<file path="src/rtl/emergency_request_arbiter_if.sv">
// Siren inputs and conditioned emergency requests between the detectors,
// emergency_request_arbiter and traffic_light_controller.
interface emergency_request_arbiter_if;
  // Emergency_* are level requests with no ready: the arbiter holds one side
  // high for a fixed time, and the controller must act on it while it is high.
  logic       siren_left;
  logic       siren_right;
  logic       Emergency_Left;
  logic       Emergency_Right;
  logic       emerg_busy;
  logic [1:0] emerg_pending;
  logic [1:0] dbg_state;

  modport slave (
    input  siren_left, siren_right,
    output Emergency_Left, Emergency_Right, emerg_busy, emerg_pending, dbg_state
  );

  modport master (
    output siren_left, siren_right,
    input  Emergency_Left, Emergency_Right, emerg_busy, emerg_pending, dbg_state
  );
endinterface

</file>
<file path="src/rtl/emergency_request_arbiter.sv">
// Synchronises, debounces and arbitrates siren detects into one-hot, fixed-length
// emergency requests followed by a cooldown. EMERG_PRIO_LEFT_EN selects left-priority ties.
module emergency_request_arbiter #(
  parameter int DEBOUNCE_CYC = 3,
  parameter int HOLD_CYC     = 10,
  parameter int COOLDOWN_CYC = 5
) (
  input  logic clk,
  input  logic reset,
  emergency_request_arbiter_if.slave bus
);

  localparam int MAX_A   = (DEBOUNCE_CYC > HOLD_CYC) ? DEBOUNCE_CYC : HOLD_CYC;
  localparam int MAX_CYC = (MAX_A > COOLDOWN_CYC) ? MAX_A : COOLDOWN_CYC;
  localparam int CW      = $clog2(MAX_CYC + 1);

  localparam logic [CW-1:0] DEB_FULL  = CW'(DEBOUNCE_CYC);
  localparam logic [CW-1:0] HOLD_LAST = CW'(HOLD_CYC - 1);
  localparam logic [CW-1:0] COOL_LAST = CW'(COOLDOWN_CYC - 1);

  localparam logic [1:0] IDLE     = 2'd0;
  localparam logic [1:0] GRANT_L  = 2'd1;
  localparam logic [1:0] GRANT_R  = 2'd2;
  localparam logic [1:0] COOLDOWN = 2'd3;

  logic [1:0]    sync_l, sync_r;
  logic [CW-1:0] deb_l, deb_r;
  logic          req_l, req_r;
  logic          pend_l, pend_r;
  logic [1:0]    state, state_next;
  logic [CW-1:0] cnt;
  logic          last_grant_right;
  logic          grant_l, grant_r;
  logic          tie_left;
  logic          emerg_left_q, emerg_right_q, busy_q;

  always_ff @(posedge clk or posedge reset) begin
    if (reset) begin
      sync_l <= '0;
      sync_r <= '0;
      deb_l  <= '0;
      deb_r  <= '0;
    end else begin
      sync_l <= {sync_l[0], bus.siren_left};
      sync_r <= {sync_r[0], bus.siren_right};
      if (!sync_l[1])           deb_l <= '0;
      else if (deb_l != DEB_FULL) deb_l <= deb_l + CW'(1);
      if (!sync_r[1])           deb_r <= '0;
      else if (deb_r != DEB_FULL) deb_r <= deb_r + CW'(1);
    end
  end

  assign req_l = (deb_l == DEB_FULL);
  assign req_r = (deb_r == DEB_FULL);

`ifdef EMERG_PRIO_LEFT_EN
  assign tie_left = 1'b1;
`else
  // Round-robin: on a tie, serve whichever side was not granted last.
  assign tie_left = last_grant_right;
`endif

  always_comb begin
    state_next = state;
    grant_l    = 1'b0;
    grant_r    = 1'b0;
    case (state)
      IDLE: begin
        if (pend_l && pend_r) begin
          grant_l = tie_left;
          grant_r = !tie_left;
        end else begin
          grant_l = pend_l;
          grant_r = pend_r;
        end
        if (grant_l)      state_next = GRANT_L;
        else if (grant_r) state_next = GRANT_R;
      end
      GRANT_L, GRANT_R: if (cnt == HOLD_LAST) state_next = COOLDOWN;
      COOLDOWN:         if (cnt == COOL_LAST) state_next = IDLE;
      default:          state_next = IDLE;
    endcase
  end

  always_ff @(posedge clk or posedge reset) begin
    if (reset) begin
      state            <= IDLE;
      cnt              <= '0;
      pend_l           <= 1'b0;
      pend_r           <= 1'b0;
      last_grant_right <= 1'b1;
      emerg_left_q     <= 1'b0;
      emerg_right_q    <= 1'b0;
      busy_q           <= 1'b0;
    end else begin
      state <= state_next;
      if (state_next != state)  cnt <= '0;
      else if (cnt != {CW{1'b1}}) cnt <= cnt + CW'(1);
      // Entering a grant clears that side; the other side may still latch a new request.
      pend_l <= grant_l ? 1'b0 : (pend_l | req_l);
      pend_r <= grant_r ? 1'b0 : (pend_r | req_r);
      if (grant_l)      last_grant_right <= 1'b0;
      else if (grant_r) last_grant_right <= 1'b1;
      emerg_left_q  <= (state_next == GRANT_L);
      emerg_right_q <= (state_next == GRANT_R);
      busy_q        <= (state_next != IDLE);
    end
  end

  assign bus.Emergency_Left  = emerg_left_q;
  assign bus.Emergency_Right = emerg_right_q;
  assign bus.emerg_busy      = busy_q;
  assign bus.emerg_pending   = {pend_r, pend_l};
  assign bus.dbg_state       = state;

endmodule
</file>
<file path="src/flat_wrapper.sv">
// flat-port wrapper written by rule: the top's interface ports become plain ports
module emergency_request_arbiter_flat 
#(
  parameter int DEBOUNCE_CYC = 3,
  parameter int HOLD_CYC     = 10,
  parameter int COOLDOWN_CYC = 5
)
  (clk, reset, bus_siren_left, bus_siren_right, bus_Emergency_Left, bus_Emergency_Right, bus_emerg_busy, bus_emerg_pending, bus_dbg_state);
  emergency_request_arbiter_if bus_i ();
  input  logic clk;
  input  logic reset;
  input wire logic [$bits(bus_i.siren_left)-1:0] bus_siren_left;
  input wire logic [$bits(bus_i.siren_right)-1:0] bus_siren_right;
  output wire logic [$bits(bus_i.Emergency_Left)-1:0] bus_Emergency_Left;
  output wire logic [$bits(bus_i.Emergency_Right)-1:0] bus_Emergency_Right;
  output wire logic [$bits(bus_i.emerg_busy)-1:0] bus_emerg_busy;
  output wire logic [$bits(bus_i.emerg_pending)-1:0] bus_emerg_pending;
  output wire logic [$bits(bus_i.dbg_state)-1:0] bus_dbg_state;
  assign bus_i.siren_left = bus_siren_left;
  assign bus_i.siren_right = bus_siren_right;
  assign bus_Emergency_Left = bus_i.Emergency_Left;
  assign bus_Emergency_Right = bus_i.Emergency_Right;
  assign bus_emerg_busy = bus_i.emerg_busy;
  assign bus_emerg_pending = bus_i.emerg_pending;
  assign bus_dbg_state = bus_i.dbg_state;
  emergency_request_arbiter #(.DEBOUNCE_CYC(DEBOUNCE_CYC), .HOLD_CYC(HOLD_CYC), .COOLDOWN_CYC(COOLDOWN_CYC)) u_core (.clk(clk), .reset(reset), .bus(bus_i));
endmodule
</file>
<file path="config.mk">
export PLATFORM = asap7
export DESIGN_NAME = emergency_request_arbiter_flat
export DESIGN_NICKNAME = d
export VERILOG_FILES = /design/src/rtl/emergency_request_arbiter_if.sv /design/src/rtl/emergency_request_arbiter.sv /design/src/flat_wrapper.sv
export SDC_FILE = /design/constraint.sdc
export NUM_CORES = 1
export LEC_CHECK = 0
export BUFFER_PORTS_ARGS = -buffer_cell BUFx4_ASAP7_75t_R
export CAP_MARGIN = 20
export CORE_ASPECT_RATIO = 1.2
export CORE_MARGIN = 1.2
export CORE_UTILIZATION = 45
export CORNER = WC
export DETAILED_ROUTE_END_ITERATION = 16
export RECOVER_POWER = 100
export SYNTH_ARGS = -nofsm -noshare
export SYNTH_HDL_FRONTEND = slang
export SYNTH_SLANG_ARGS = --single-unit
</file>
<file path="constraint.sdc">
# times in ps, capacitances in fF
create_clock -name clk -period 410 [get_ports clk]
set_input_delay 82 -clock clk [delete_from_list [all_inputs] [get_ports clk]]
set_output_delay 82 -clock clk [all_outputs]
set_load 1 [all_outputs]
</file>
==> flow_summary.yaml, run 1 <==
final_layout:
  diodes: 0
  drive_gt1_frac: 0.265
  area_delta_synth_final_pct: 18.8
  mostFrequentLayoutCells: "24 x DFFASRHQNx1, 24 x TIEHIx1, 16 x INVx1"
  layout.cells.non_filler: 195
  nNetsFinal: 152
clock_network:
  clkLatencyLatePin_ps: 73
  postCtsSetupRepairBufs: 0
  path_clk_slew_ps: 64
  cts_tree: "built"
  clockRootBuffer: "BUFx2"
  cts.sinks: 24
  cts_max_level: 1
  cts_buffers: 3
  clockBufferDepth: 2
setup_path:
  cp_max_fo: 4
  setup.worst_path.class: "reg -> reg"
  cp_common_cell: "AOI211x1"
  critical_path_required_ps: 457
  cp-start-kind: "register"
  crit_chain: "INVx1, AOI211x1, AOI211x1, OA211x2"
  slowest_delay_ps: 126
  endpoint_kind: "register"
  critPathTopFamily: "compound AO/OA/AOI/OAI gates"
  cp.arrival_ps: 427
  crit_path_top_delay_cell: "DFFASRHQNx1"
  critPathBufInv: 1
timing:
  slew_headroom: 0.604
  tns_ps: 0
  setup_violations: 0
  final-hold-violation-count: 0
  worst_pin_slew_ps: 127
  max_freq_mhz: 2630
  setup_slack_ps: 29.3
  fin_crit_sh: 0.929
  min_period_ps: 381
  rsz0062_at_grt: "false"
  hold-worst-slack_ps: 11.2
  finClkSkew_ps: 9.06
  slew_viol_final: 0
placed_design:
  post-place-ws_ps: 51.1
  post-place-cells: 190
  gp_congestion: 0.478
  io_buffers: 10
  place.detailed.hpwl_microns: 199
die:
  initial_utilization: 0.476
  fp.coreArea_sq_um: 36.4
  ios: 11
  fp.dieArea_sq_um: 74.2
  die_h_microns: 9.20
  die_w_microns: 8.07
  row_count: 24
yosys:
  ys_ff_latch: 24
  yosys_most_used_dff: "DFFASRHQNx1"
  ys_seq_area_frac: 0.525
  yosysWarnings: 1
  ys_types: 25
  async_flop_share: 1.00
  synth.avg_cell_area_sq_um: 0.153
  yosys-top-cells-area: "DFFASRHQNx1 52%, NOR2x1 5.0%, AO21x1 4.5%, OR3x1 4.0%, INVx1 3.8%"
  yosys.area.top_type: "DFFASRHQNx1"
  syn-cell-area_sq_um: 17.3
  synthDominantCellAreaShare: 0.525
  netlist_instances: 113
flow_run:
  cap_viol_max_count: 0
drt:
  vias_per_cell: 5.34
  num_vias: 1041
  drt-m2-wl_microns: 101
  drt-pass1-iter-count: 2
  wl_microns: 258
  wl_m3_microns: 138
  antenna_left: 0
  route.m4.wl_microns: 8
  drt_iter0_drc: 46
  avgRoutedWirePerCell_microns: 1.32
  route.detailed.drc: 0
power_and_ir_drop:
  clkPwrFrac: 0.116
  fin_total_pwr_w: 0.000198
  power.density_mw_per_mm2: 9620
  p_switching_w: 0.0000744
  pwr-share-seq: 0.437
  max-vdd-ir-drop_v: 0.00418
  p_leak_nw: 170
  p_sw_frac: 0.376
  pwr-share-comb: 0.448
  internal-power_w: 0.000123
status:
  status: "complete, no violations"
global_route:
  grt_pass1_vias: 1029
  grt_pass1_wl_microns: 447
  overflow: 0
  grt_use_total: 0.0453
  grt_start_max_net_pins: 16
worst_hold_path:
  hp-class: "in -> reg"
cells by family (layout without fill, tap and decap cells):
logic type      Yosys count  after routing  share of synthesized area
buf+inv                  23             34                     0.0833
xor+xnor                  2              2                     0.0185
simple gates             37             37                      0.197
flops                    24             24                      0.525
compound gates           26             26                      0.174
other cells               1             24                    0.00252
power groups by stage:
stage / registers, W / clock network [W] / logic, W
final: 0.0000864 / 0.0000229 / 0.0000887
after global routing: 0.0000881 / 0.0000254 / 0.0000943
after detailed placement: 0.0000882 / 0 / 0.0000895
after global placement: 0.0000878 / 0 / 0.0000889
after floorplan: 0.0000830 / 0 / 0.0000857
after CTS: 0.0000869 / 0.0000239 / 0.0000897
stage by stage:
step | instance area, sq um | util
after floorplan | 18.3 | -
after global placement | 20.3 | 0.556
after detailed placement | 20.3 | 0.556
after CTS | 20.5 | 0.565
after global routing | 20.6 | 0.566
final | 20.6 | 0.566
state kept, by name (all words and copies together), names as in the netlist:
name                        cells
u_core.bus.dbg_state            2
u_core.bus.Emergency_Left       1
u_core.sync_l                   2
u_core.deb_l                    4
u_core.pend_l                   1
u_core.last_grant_right         1
u_core.bus.emerg_busy           1
u_core.pend_r                   1
u_core.bus.Emergency_Right      1
u_core.cnt                      4
u_core.deb_r                    4
u_core.sync_r                   2
cells in the mapped netlist, types with 2 or more instances:
cell         instances
XNOR2x2              2
OR4x1                5
OR2x2                3
AOI21x1              4
NAND2x1              4
NOR2x1              10
AOI211x1             2
BUFx2                2
BUFx6f               3
OA21x2               6
INVx1               15
AO21x1               9
AND2x2               4
INVx3                2
OR3x1                8
DFFASRHQNx1         24
OA211x2              2
worst reg2reg max path: stages (launching register included):
cell,delay (ps)
DFFASRHQNx1,126
INVx1,49
AOI211x1,64
AOI211x1,60
OA211x2,56
final cells by class:
cell class / instances / area (sq um)
fill: 205 / 15.8
multi-input combinational: 65 / 6.75
clock buffer: 3 / 0.219
clock inverter: 1 / 0.0729
inverter: 18 / 0.831
tap: 48 / 1.40
timing repair buffer: 12 / 1.17
sequential: 24 / 9.10
tie: 24 / 1.05
layer usage:
layer  vias up  part of all wire  track usage
M1         412                 -            -
M2         586              0.39       0.0958
M3          32              0.53       0.0920
M4          11             0.031       0.0119
M5           0             0.035       0.0204
M6           0                 0            0
M7           -                 0            0
what timing repair did:
item	CTS	global route
hold endpoints to repair	0	1
hold buffers	0	1
gates resized for setup	0	0
final timing paths:
path,from,endpoint,slack [ps],cells after the start
worst max-delay path,u_core.pend_r,u_core.cnt[1],29,4
worst min-delay path,bus_siren_left,u_core.sync_l[0],11,1
worst max register to register,u_core.pend_r,u_core.cnt[1],29,4
worst min register to register,u_core.sync_l[0],u_core.sync_l[1],67,1
max in group asynchronous,reset,u_core.deb_l[0],243,3
min in group asynchronous,reset,u_core.cnt[0],38,2
No activity file was read; power rests on OpenSTA's default activity.
==> inputs of run 2 (changes only) <==
--- a/config.mk
+++ b/config.mk
@@ -11,7 +11,9 @@
 export CORE_MARGIN = 1.2
 export CORE_UTILIZATION = 45
 export CORNER = WC
+export CTS_BUF_LIST = BUFx2_ASAP7_75t_R
 export DETAILED_ROUTE_END_ITERATION = 16
+export MAX_ROUTING_LAYER = M5
 export RECOVER_POWER = 100
 export SYNTH_ARGS = -nofsm -noshare
 export SYNTH_HDL_FRONTEND = slang
==> run 2 against run 1 <==
Compared with the run above:
- die area unchanged
- clock power barely moved
- via count is 1.8% lower
- global-route usage grew 1.3 points
- largest cell class unchanged
==> flow_summary.yaml, run 2 (synthesized netlist as in run 1, its figures left out) <==
clock_network:
  path_clk_slew_ps: 64
  clkLatencyLatePin_ps: 73
  postCtsSetupRepairBufs: 0
  clockBufferDepth: 2
  cts_tree: "built"
  cts.sinks: 24
  cts_max_level: 1
  cts_buffers: 3
  clockRootBuffer: "BUFx2"
placed_design:
  place_area_sq_um: 20.3
  io_buffers: 10
  place.detailed.hpwl_microns: 198
  gp_congestion: 0.517
setup_path:
  crit_path_top_delay_cell: "DFFASRHQNx1"
  r2r_slack_ps: 31
  slowest_delay_ps: 125
  crit_chain: "INVx1, BUFx4"
  cp.arrival_ps: 298
  cp-start-kind: "register"
  endpoint_kind: "output port"
  critical_path_required_ps: 328
  cp_max_fo: 4
  setup.worst_path.class: "reg -> out"
timing:
  setup_violations: 0
  worst_pin_slew_ps: 128
  max_freq_mhz: 2630
  final-hold-violation-count: 0
  slew_viol_final: 0
  hold-worst-slack_ps: 10.9
  tns_ps: 0
  rsz0062_at_grt: "false"
  slew_headroom: 0.598
  min_period_ps: 380
  finClkSkew_ps: 8.90
  fin_crit_sh: 0.926
global_route:
  grt_use_total: 0.0584
  overflow: 0
  grt_start_max_net_pins: 16
  grt_pass1_vias: 1020
  grt_pass1_wl_microns: 442
drt:
  vias_per_cell: 5.24
  num_vias: 1022
  avgRoutedWirePerCell_microns: 1.32
  route.detailed.drc: 0
  wl_microns: 257
  antenna_left: 0
  drt_iter0_drc: 52
  drt-pass1-iter-count: 2
final_layout:
  design_area_sq_um: 20.6
  fillers: 205
  regArea_sq_um: 9.10
  area_delta_synth_final_pct: 18.8
  reg_top3: "u_core.cnt (4), u_core.deb_l (4), u_core.deb_r (4)"
  diodes: 0
  nNetsFinal: 152
  multi_input_area_sq_um: 6.75
  drive_gt1_frac: 0.265
  mostFrequentLayoutCells: "24 x DFFASRHQNx1, 24 x TIEHIx1, 16 x INVx1"
worst_hold_path:
  hp-class: "in -> reg"
status:
  status: "complete, no violations"
die:
  row_count: 24
  die_h_microns: 9.20
  die_w_microns: 8.07
  ios: 11
  fp.dieArea_sq_um: 74.2
  fp.coreArea_sq_um: 36.4
  initial_utilization: 0.476
power_and_ir_drop:
  power.density_mw_per_mm2: 9620
  max-vdd-ir-drop_v: 0.00424
  p_leak_nw: 170
flow_run:
  cap_viol_max_count: 0
run 2: cell counts in the layout (fill, tap and decap cells not counted):
Identical to the previous run, type by type.
run 2: power by group:
part	switching, W	total, W	internal (W)
Sequential	0.0000204	0.0000864	0.0000659
Clock	0.0000161	0.0000229	0.00000681
Combinational	0.0000379	0.0000887	0.0000507
Total	0.0000745	0.000198	0.000123
run 2: final timing paths:
path / startpoint / end / cells after the start
max in group asynchronous: reset / u_core.deb_l[0] / 3
min: bus_siren_left / u_core.sync_l[0] / 1
max reg2reg: u_core.pend_r / u_core.cnt[1] / 4
min in group asynchronous: reset / u_core.sync_l[1] / 2
min reg2reg: u_core.sync_l[0] / u_core.sync_l[1] / 1
max: u_core.pend_r / bus_emerg_pending[1] / 2
run 2: timing repair:
action | in CTS | in global routing
resized for setup | 0 | 0
hold endpoints to repair | 0 | 1
hold buffers | 0 | 1
run 2: cell type report:
| class | count | share of cell area |
|---|---|---|
| inverter | 18 | 0.0404 |
| timing repair buffer | 12 | 0.0567 |
| tap | 48 | 0.0680 |
| clock inverter | 1 | 0.00354 |
| multi-input combinational | 65 | 0.328 |
| clock buffer | 3 | 0.0106 |
| sequential | 24 | 0.442 |
| tie | 24 | 0.0510 |
run 2: routing by layer:
layer / part of all wire / track usage / vias up / wire length (microns)
M1: - / - / 412 / -
M3: 0.53 / 0.0912 / 24 / 135
M6: 0 / - / 0 / 0
M2: 0.40 / 0.0934 / 575 / 103
M7: 0 / - / - / 0
M4: 0.035 / 0.0136 / 11 / 9
M5: 0.035 / 0.0209 / 0 / 9
run 2: through the flow:
step	setup WS, ps	std cells	total power, W	util
after floorplan	54.7	136	0.000169	-
after global routing	13.8	195	0.000208	0.566
final	30.4	195	0.000198	0.566
after CTS	28.8	194	0.000200	0.565
after global placement	59.6	190	0.000177	0.556
after detailed placement	51.2	190	0.000178	0.556
run 2: critical path, delay by kind of cell (launching register included):
family,cells,cell delay (ps)
buffers and inverters,2,99
DFF,1,125
